`config.mk`:
```
export PLATFORM = asap7
export DESIGN_NAME = mux4_rr_sel_ctrl_flat
export DESIGN_NICKNAME = d
export VERILOG_FILES = /design/src/rtl/mux4_rr_sel_ctrl_if.sv /design/src/rtl/mux4_rr_sel_ctrl.sv /design/src/flat_wrapper.sv
export SDC_FILE = /design/constraint.sdc
export NUM_CORES = 1
export LEC_CHECK = 0
export BUFFER_PORTS_ARGS = -buffer_cell BUFx2_ASAP7_75t_R
export CORE_ASPECT_RATIO = 1.25
export CORE_UTILIZATION = 51
export CORNER = WC
export DETAILED_ROUTE_END_ITERATION = 8
export HOLD_SLACK_MARGIN = 12.0
export PLACE_DENSITY = 0.89
export SYNTH_ARGS = -nofsm -noshare
export SYNTH_HDL_FRONTEND = slang
export SYNTH_SLANG_ARGS = --single-unit
```
`constraint.sdc`:
```
# times in ps, capacitances in fF
create_clock -name clk -period 390 [get_ports clk]
set_input_delay 19.5 -clock clk [delete_from_list [all_inputs] [get_ports clk]]
set_output_delay 19.5 -clock clk [all_outputs]
set_load 10 [all_outputs]
```
`src/rtl/mux4_rr_sel_ctrl_if.sv`:
```
// ---------------------------------------------------------------------------
// mux4_rr_sel_ctrl_if
// Bundle of the signals between the round-robin selection controller, its
// four requesters, the downstream 4:1 enable mux and the output consumer.
//
// Signals:
//   req       : level request per source, bit i = mux input i (a,b,c,d)
//   mux_out   : data returned from the 4:1 mux output
//   sel       : mux select (registered in the controller)
//   enable    : mux enable (registered in the controller)
//   gnt       : one-hot grant/ack pulse, one cycle wide
//   out_data  : captured word
//   out_valid : out_data holds a word not yet accepted
//   out_ready : consumer accepts on a clock edge where out_valid && out_ready
//
// Modports:
//   master : the controller side (drives sel/enable/gnt/out_*)
//   slave  : the environment side (requesters, mux, consumer)
// ---------------------------------------------------------------------------
interface mux4_rr_sel_ctrl_if #(
    parameter int WIDTH = 4
);
    logic [3:0]       req;
    logic [WIDTH-1:0] mux_out;
    logic [1:0]       sel;
    logic             enable;
    logic [3:0]       gnt;
    logic [WIDTH-1:0] out_data;
    logic             out_valid;
    logic             out_ready;

    modport master (
        input  req,
        input  mux_out,
        input  out_ready,
        output sel,
        output enable,
        output gnt,
        output out_data,
        output out_valid
    );

    modport slave (
        output req,
        output mux_out,
        output out_ready,
        input  sel,
        input  enable,
        input  gnt,
        input  out_data,
        input  out_valid
    );
endinterface

```
`src/rtl/mux4_rr_sel_ctrl.sv`:
```
// ---------------------------------------------------------------------------
// mux4_rr_sel_ctrl
// Round-robin selection controller placed in front of a 4:1 enable mux.
// Picks one requesting source in rotating order, steers the mux to it, waits
// one cycle for the mux to settle, captures the mux output into a registered
// valid/ready stage and pulses the source's grant.
//
// Ports:
//   clk         : rising-edge clock
//   rst_n       : asynchronous active-low reset
//   bus         : mux4_rr_sel_ctrl_if.master (req, mux_out, sel, enable,
//                 gnt, out_data, out_valid, out_ready)
//   o_dbg_state : current FSM state (0=IDLE, 1=SELECT, 2=HOLD)
//
// Handshake: out_valid rises with the captured word and stays high, with
// out_data stable, until an edge where out_ready is also high; that edge is
// the transfer. out_valid only falls on a transfer or on reset.
// ---------------------------------------------------------------------------
module mux4_rr_sel_ctrl #(
    parameter int WIDTH = 4
) (
    input  logic                   clk,
    input  logic                   rst_n,
    mux4_rr_sel_ctrl_if.master     bus,
    output logic [1:0]             o_dbg_state
);

    typedef enum logic [1:0] {
        IDLE   = 2'd0,
        SELECT = 2'd1,
        HOLD   = 2'd2
    } state_t;

    state_t           r_state;
    state_t           w_state_nxt;
    logic [1:0]       r_last_ptr;
    logic [1:0]       w_last_ptr_nxt;
    logic [1:0]       r_sel;
    logic [1:0]       w_sel_nxt;
    logic             r_enable;
    logic             w_enable_nxt;
    logic [3:0]       r_gnt;
    logic [3:0]       w_gnt_nxt;
    logic [WIDTH-1:0] r_out_data;
    logic [WIDTH-1:0] w_out_data_nxt;
    logic             r_out_valid;
    logic             w_out_valid_nxt;

    logic [1:0]       w_winner;
    logic             w_found;
    logic [1:0]       w_idx;

    // Rotating priority scan: last_ptr+1 first, last_ptr itself last.
    always_comb begin
        w_winner = r_last_ptr;
        w_found  = 1'b0;
        w_idx    = 2'd0;
        for (int k = 1; k <= 4; k++) begin
            w_idx = r_last_ptr + k[1:0];
            if (!w_found && bus.req[w_idx]) begin
                w_winner = w_idx;
                w_found  = 1'b1;
            end
        end
    end

    always_comb begin
        w_state_nxt     = r_state;
        w_last_ptr_nxt  = r_last_ptr;
        w_sel_nxt       = r_sel;
        w_enable_nxt    = r_enable;
        w_gnt_nxt       = 4'b0000;
        w_out_data_nxt  = r_out_data;
        w_out_valid_nxt = r_out_valid;
        case (r_state)
            IDLE: begin
                w_enable_nxt = 1'b0;
                if (|bus.req) begin
                    w_sel_nxt    = w_winner;
                    w_enable_nxt = 1'b1;
                    w_state_nxt  = SELECT;
                end
            end
            SELECT: begin
                // Mux has had a full cycle on the new sel; capture and ack.
                w_out_data_nxt  = bus.mux_out;
                w_out_valid_nxt = 1'b1;
                w_gnt_nxt       = 4'b0001 << r_sel;
                w_last_ptr_nxt  = r_sel;
                w_state_nxt     = HOLD;
            end
            HOLD: begin
                // last_ptr already equals sel here, so the scan starts after
                // the channel just served.
                if (bus.out_ready) begin
                    w_out_valid_nxt = 1'b0;
                    if (|bus.req) begin
                        w_sel_nxt    = w_winner;
                        w_enable_nxt = 1'b1;
                        w_state_nxt  = SELECT;
                    end else begin
                        w_enable_nxt = 1'b0;
                        w_state_nxt  = IDLE;
                    end
                end
            end
            default: begin
                w_enable_nxt    = 1'b0;
                w_out_valid_nxt = 1'b0;
                w_state_nxt     = IDLE;
            end
        endcase
    end

    always_ff @(posedge clk or negedge rst_n) begin
        if (!rst_n) begin
            r_state     <= IDLE;
            r_last_ptr  <= 2'd3;
            r_sel       <= 2'd0;
            r_enable    <= 1'b0;
            r_gnt       <= 4'b0000;
            r_out_data  <= '0;
            r_out_valid <= 1'b0;
        end else begin
            r_state     <= w_state_nxt;
            r_last_ptr  <= w_last_ptr_nxt;
            r_sel       <= w_sel_nxt;
            r_enable    <= w_enable_nxt;
            r_gnt       <= w_gnt_nxt;
            r_out_data  <= w_out_data_nxt;
            r_out_valid <= w_out_valid_nxt;
        end
    end

    assign bus.sel       = r_sel;
    assign bus.enable    = r_enable;
    assign bus.gnt       = r_gnt;
    assign bus.out_data  = r_out_data;
    assign bus.out_valid = r_out_valid;
    assign o_dbg_state   = r_state;

endmodule

```
`src/flat_wrapper.sv`:
```
// flat-port wrapper written by rule: the top's interface ports become plain ports
module mux4_rr_sel_ctrl_flat 
#(
    parameter int WIDTH = 4
)
  (clk, rst_n, o_dbg_state, bus_req, bus_mux_out, bus_out_ready, bus_sel, bus_enable, bus_gnt, bus_out_data, bus_out_valid);
  mux4_rr_sel_ctrl_if #(.WIDTH(WIDTH)) bus_i ();
  input  logic clk;
  input  logic rst_n;
  output logic [1:0] o_dbg_state;
  input wire logic [$bits(bus_i.req)-1:0] bus_req;
  input wire logic [$bits(bus_i.mux_out)-1:0] bus_mux_out;
  input wire logic [$bits(bus_i.out_ready)-1:0] bus_out_ready;
  output wire logic [$bits(bus_i.sel)-1:0] bus_sel;
  output wire logic [$bits(bus_i.enable)-1:0] bus_enable;
  output wire logic [$bits(bus_i.gnt)-1:0] bus_gnt;
  output wire logic [$bits(bus_i.out_data)-1:0] bus_out_data;
  output wire logic [$bits(bus_i.out_valid)-1:0] bus_out_valid;
  assign bus_i.req = bus_req;
  assign bus_i.mux_out = bus_mux_out;
  assign bus_i.out_ready = bus_out_ready;
  assign bus_sel = bus_i.sel;
  assign bus_enable = bus_i.enable;
  assign bus_gnt = bus_i.gnt;
  assign bus_out_data = bus_i.out_data;
  assign bus_out_valid = bus_i.out_valid;
  mux4_rr_sel_ctrl #(.WIDTH(WIDTH)) u_core (.clk(clk), .rst_n(rst_n), .bus(bus_i), .o_dbg_state(o_dbg_state));
endmodule
```
==> out/qor.yml, run 1 <==
status:
  status: "complete, no violations"
critical_path:
  slowest_delay_ps: 132
  regToRegSetupSlack_ps: 63
  r2r_start: "u_core.r_last_ptr[1]"
  cp_cell_sequence: "INVx2 -> BUFx2"
  crit_fanout: 7
  crit_type: "reg2out"
  cp.arrival_ps: 312
  r2r_cells: 4
  r2r-end: "u_core.bus.sel[1]"
  cp-end-kind: "output pin"
  crit_path_top_delay_cell: "DFFASRHQNx1"
  required_ps: 371
  critPathLaunchType: "flop"
route:
  drc: 0
  wl_microns: 217
  vias_per_cell: 5.08
  routedWlPerCell_microns: 1.30
  drt_iter0_markers: 10
  vias: 849
  drtPass1Iterations: 2
  route.antenna.remaining_nets: 0
clock_tree:
  post_cts_resized: 0
  cts.htree.levels: 1
  clock-root-buffer: "BUFx2"
  numCtsBuffers: 3
  cts_tree: "done"
  ctsLongestPathBuffers: 2
  clock_latency_ps: 62
  cts_sinks: 16
  clk_pin_slew_worst_paths_ps: 40
sta:
  drv_slew: 0
  relSlewSlack_pct: 66.5
  rsz0062_at_grt: "false"
  finalHoldViolCount: 0
  post-route-min-period_ps: 331
  fin_crit_sh_pct: 84.9
  fmaxAchievable_ghz: 3.02
  finalClockSkew_ps: 4.47
  fin_setup_tns_ps: 0
  setup_viol: 0
  tightest_slew_ps: 107
  worst_slack_ps: 58.9
floorplan:
  initial_core_util_pct: 54.0
  die-width_microns: 6.28
  core_sq_um: 21.6
  rows: 19
  die-area_sq_um: 46.2
  io_pins: 25
  die_y_microns: 7.35
min_path:
  hold_path_startpoint: "bus_req[3]"
  worstHoldPathCells: 3
  hold_end: "u_core.o_dbg_state[0]"
  hold_path.class: "in2reg"
cells_and_area:
  drive_gt1_share_pct: 41.9
  nFillCells: 125
  layout_commonest_cell: "BUFx2"
  final_nets: 142
  final_cell_mix: "33 x BUFx2, 17 x INVx1, 16 x DFFASRHQNx1, 16 x TIEHIx1, 8 x OA21x2"
  final_util_pct: 72.7
  antennaDiodeCount: 0
  area_delta_synth_final_pct: 34.5
global_routing:
  grt_max_degree: 17
  grt_pass1_vias: 886
  gr-total-overflow: 0
  grt_use_total_pct: 6.33
  grt_pass1_wl_microns: 365
logic_synthesis:
  syn_inst: 82
  ys_types: 24
  synth_warnings: 1
  syn-cell-area_sq_um: 11.7
  yosysSeqAreaShare_pct: 51.9
  ys_ff_latch: 16
  syn_area_per_cell_sq_um: 0.142
power_and_ir_drop:
  leakagePower_nw: 137
  finalPower_mw: 0.242
  vdd_drop_max_mv: 7.04
  power_density_nw_per_um2: 15400
run:
  maxCapViolCount: 0
place:
  dpl.hpwl_microns: 179
  gp_congestion: 0.513
  io_buffers: 24
  place_ws_ps: 70.8
## sequential cells by signal, indices dropped and copies added (netlist names)
register              cells
u_core.o_dbg_state        2
u_core.bus.gnt            4
u_core.r_last_ptr         2
u_core.bus.out_valid      1
u_core.bus.enable         1
u_core.bus.sel            2
u_core.bus.out_data       4
## power breakdown
group	internal [mW]	switching [mW]	total, mW
logic	0.0501	0.0982	0.148
registers	0.0623	0.0145	0.0769
clock network	0.00620	0.0107	0.0169
total	0.119	0.123	0.242
## layer usage
| layer | vias to the layer above | part of all wire (%) | wire [microns] | track usage, % |
|---|---|---|---|---|
| M1 | 346 | - | - | - |
| M2 | 439 | 31 | 68 | 10.7 |
| M3 | 46 | 54 | 117 | 14.4 |
| M4 | 18 | 5.1 | 11 | 1.15 |
| M5 | 0 | 9.2 | 20 | 4.81 |
| M6 | 0 | 0 | 0 | 0 |
| M7 | - | 0 | 0 | 0 |
## cells in the mapped netlist
| cell | n | share of area, % |
|---|---|---|
| DFFASRHQNx1 | 16 | 52 |
| AND3x1 | 4 | 3.0 |
| OA211x2 | 1 | 1.0 |
| AO21x1 | 3 | 2.2 |
| INVx3 | 2 | 1.2 |
| BUFx6f | 1 | 1.2 |
| OA21x2 | 8 | 7.0 |
| NOR2x1 | 3 | 2.2 |
| AO33x2 | 1 | 1.2 |
| INVx2 | 1 | 0.50 |
| OR2x2 | 1 | 0.75 |
| TIEHIx1 | 1 | 0.37 |
| AND2x2 | 3 | 2.2 |
| AO221x1 | 1 | 1.2 |
| AND4x2 | 2 | 2.0 |
| OAI21x1 | 2 | 2.0 |
| INVx1 | 17 | 6.4 |
| OR3x1 | 7 | 5.2 |
| OR4x1 | 1 | 0.87 |
| INVx4 | 1 | 0.75 |
| AOI22x1 | 1 | 1.2 |
| AO22x1 | 1 | 1.1 |
| OA31x2 | 1 | 1.9 |
| NAND2x1 | 3 | 2.2 |
## cell type report
| class | count | area [sq um] | area share (%) |
|---|---|---|---|
| Sequential cell | 16 | 6.07 | 38.6 |
| Multi-Input combinational cell | 43 | 4.39 | 27.9 |
| Timing Repair Buffer | 30 | 2.19 | 13.9 |
| Tap cell | 38 | 1.11 | 7.06 |
| Inverter | 21 | 1.04 | 6.59 |
| Tie cell | 16 | 0.700 | 4.46 |
| Clock buffer | 3 | 0.219 | 1.39 |
## per-stage QoR
step / cells / area (sq um) / hold slack (ps)
after floorplan: 97 / 12.3 / -23.3
after global placement: 159 / 15.1 / 39.5
after detailed placement: 159 / 15.1 / 40.2
after CTS: 167 / 15.7 / 12.3
after global routing: 167 / 15.7 / 14.6
final: 167 / 15.7 / 13.4
## cell families after synthesis
group	count (synthesis)	share of synthesized area [%]
and+or+nand+nor	24	18.6
buffers and inverters	22	10.1
AOI/OAI and AO/OA	19	19.0
DFF	16	51.9
other	1	0.375
## timing repair
action	CTS	global route
setup buffers	0	0
endpoints found under the hold margin	19	0
hold buffers	5	0
## worst max path at each step
stage	startpoint	endpoint	slack [ps]	cells past startpoint
floorplan	u_core.bus.sel[0]	u_core.r_last_ptr[0]	67	3
global placement	u_core.r_last_ptr[1]	u_core.bus.sel[1]	81	4
detailed placement	u_core.r_last_ptr[1]	u_core.bus.sel[1]	71	4
CTS	u_core.o_dbg_state[1]	o_dbg_state[1]	57	2
global route	u_core.o_dbg_state[1]	o_dbg_state[1]	46	2
finish	u_core.o_dbg_state[1]	o_dbg_state[1]	59	2
## critical path, delay by kind of cell (launching register included)
kind,cells,cell delay (ps)
buffers and inverters,2,116
flip-flops,1,132
(Power assumes the default switching activity.)
==> run 2: changes to the inputs <==
CORE_UTILIZATION = 46   (was 51)
PLACE_DENSITY = 0.86   (was 0.89)
clock period = 300 ps   (was 390 ps; I/O delays follow)
==> out/qor.yml, run 2 (synthesis results as in run 1) <==
min_path:
  hold_path.class: "in2reg"
status:
  status: "finished with violations"
  violations: "negative setup slack"
cells_and_area:
  nFillCells: 118
  multi_input_area_sq_um: 4.39
  final_nets: 153
  drive_gt1_share_pct: 48.2
  final_util_pct: 70.9
  final_area_sq_um: 17.0
  area_delta_synth_final_pct: 45.2
  register_area_sq_um: 6.07
  final_cell_mix: "39 x BUFx2, 16 x DFFASRHQNx1, 16 x TIEHIx1"
  antennaDiodeCount: 0
  layout_commonest_cell: "BUFx2"
global_routing:
  grt_max_degree: 17
  grt_util_m2_pct: 11.0
  grt_pass1_wl_microns: 392
  gr-total-overflow: 0
  gr-usage-m4_pct: 2.04
  grt_pass1_vias: 932
  grt.busiest_layer: "M3"
  use_m3_pct: 13.6
  grt_use_total_pct: 6.18
sta:
  setup_viol: 2
  rsz0062_at_grt: "true"
  fmaxAchievable_ghz: 3.21
  relSlewSlack_pct: 66.2
  post-route-min-period_ps: 312
  finalHoldViolCount: 0
  tightest_slew_ps: 108
  fin_crit_sh_pct: 104
  fin_setup_tns_ps: -14.8
  finalClockSkew_ps: 4.84
  worst_slack_ps: -11.7
  drv_slew: 0
route:
  routedWlPerCell_microns: 1.34
  drt_iter0_markers: 7
  drtPass1Iterations: 2
  vias: 952
  drc: 0
  route.antenna.remaining_nets: 0
  wl_microns: 242
  vias_per_cell: 5.26
clock_tree:
  clock_latency_ps: 63
  clk_pin_slew_worst_paths_ps: 42
  numCtsBuffers: 3
  ctsLongestPathBuffers: 2
  clock-root-buffer: "BUFx2"
  cts_tree: "done"
  cts_sinks: 16
  cts.htree.levels: 1
critical_path:
  regToRegSetupSlack_ps: -12
  crit_fanout: 4
  crit_type: "reg2reg"
  cp_cell_sequence: "AND2x2 -> AO33x2 -> OR4x1 -> OA31x2"
  critPathLaunchType: "flop"
  cp.arrival_ps: 376
  required_ps: 364
  crit_path_top_delay_cell: "DFFASRHQNx1"
  slowest_delay_ps: 117
  cp-end-kind: "flop"
floorplan:
  initial_core_util_pct: 48.8
  io_pins: 25
  die-width_microns: 6.51
  die-area_sq_um: 49.7
  core_sq_um: 23.9
  die_y_microns: 7.63
  rows: 20
power_and_ir_drop:
  power_frac_comb_pct: 63.6
  power_density_nw_per_um2: 20500
  power_frac_clock_pct: 9.1
  p_int_mw: 0.178
  leakagePower_nw: 158
  vdd_drop_max_mv: 11.2
  power_switching_mw: 0.169
  swShare_pct: 48.7
  seq_power_share_pct: 27.3
place:
  gp_congestion: 0.466
  place_ws_ps: -6.11
  io_buffers: 24
  dpl.hpwl_microns: 174
  placed_area_sq_um: 15.4
run:
  maxCapViolCount: 0
run 2: cell count changes in the layout (fill, tap and decap cells not counted), sizes merged:
cell	change
BUF	+12
run 2: stage by stage:
step	cells	power (mW)	hold slack, ps
2_1_floorplan	97	0.263	-27.8
3_3_place_gp	164	0.297	35.3
3_5_place_dp	164	0.300	35.1
4_1_cts	178	0.342	12.9
5_1_grt	181	0.357	12.4
6_report	181	0.347	13.1
run 2: what timing repair did:
action	4_1_cts	5_1_grt
hold endpoints to repair	20	1
pin swaps	3	0
endpoints found under the setup margin	4	4
setup buffers	3	2
hold buffers	7	1
resized for setup	6	2
run 2: final timing paths:
check | from | to | cells after the start
worst min register to register | u_core.bus.out_valid | u_core.bus.out_valid | 1
max in group asynchronous | rst_n | u_core.r_last_ptr[1] | 4
worst min-delay path | bus_mux_out[1] | u_core.bus.out_data[1] | 3
worst max register to register | u_core.r_last_ptr[0] | u_core.bus.sel[1] | 4
min in group asynchronous | rst_n | u_core.bus.out_data[1] | 4
worst max-delay path | u_core.r_last_ptr[0] | u_core.bus.sel[1] | 4
run 2: area by class of cell:
| cell class | instances | share of cell area (%) |
|---|---|---|
| Sequential cell | 16 | 35.8 |
| Multi-Input combinational cell | 43 | 25.9 |
| Timing Repair Buffer | 41 | 18.6 |
| Tap cell | 40 | 6.88 |
| Inverter | 21 | 6.45 |
| Tie cell | 16 | 4.13 |
| Clock buffer | 4 | 2.32 |
run 2: power by group through the flow:
stage | Combinational [mW] | Sequential [mW] | Clock (mW)
finish | 0.221 | 0.0946 | 0.0316
global placement | 0.200 | 0.0967 | 0
global route | 0.227 | 0.0962 | 0.0333
CTS | 0.216 | 0.0942 | 0.0319
detailed placement | 0.203 | 0.0973 | 0
floorplan | 0.164 | 0.0987 | 0
run 2: metal layers:
metal	vias to the layer above	routed length [microns]
M1	369	-
M2	499	77
M3	71	129
M4	13	23
M5	0	11
M6	0	0
M7	-	0
run 2: worst max-delay path: cells and delay by family, from the launching register on:
kind / cells / cell delay, ps
AO/OA/AOI/OAI: 2 / 96
AND/OR/NAND/NOR: 2 / 100
flip-flops: 1 / 117
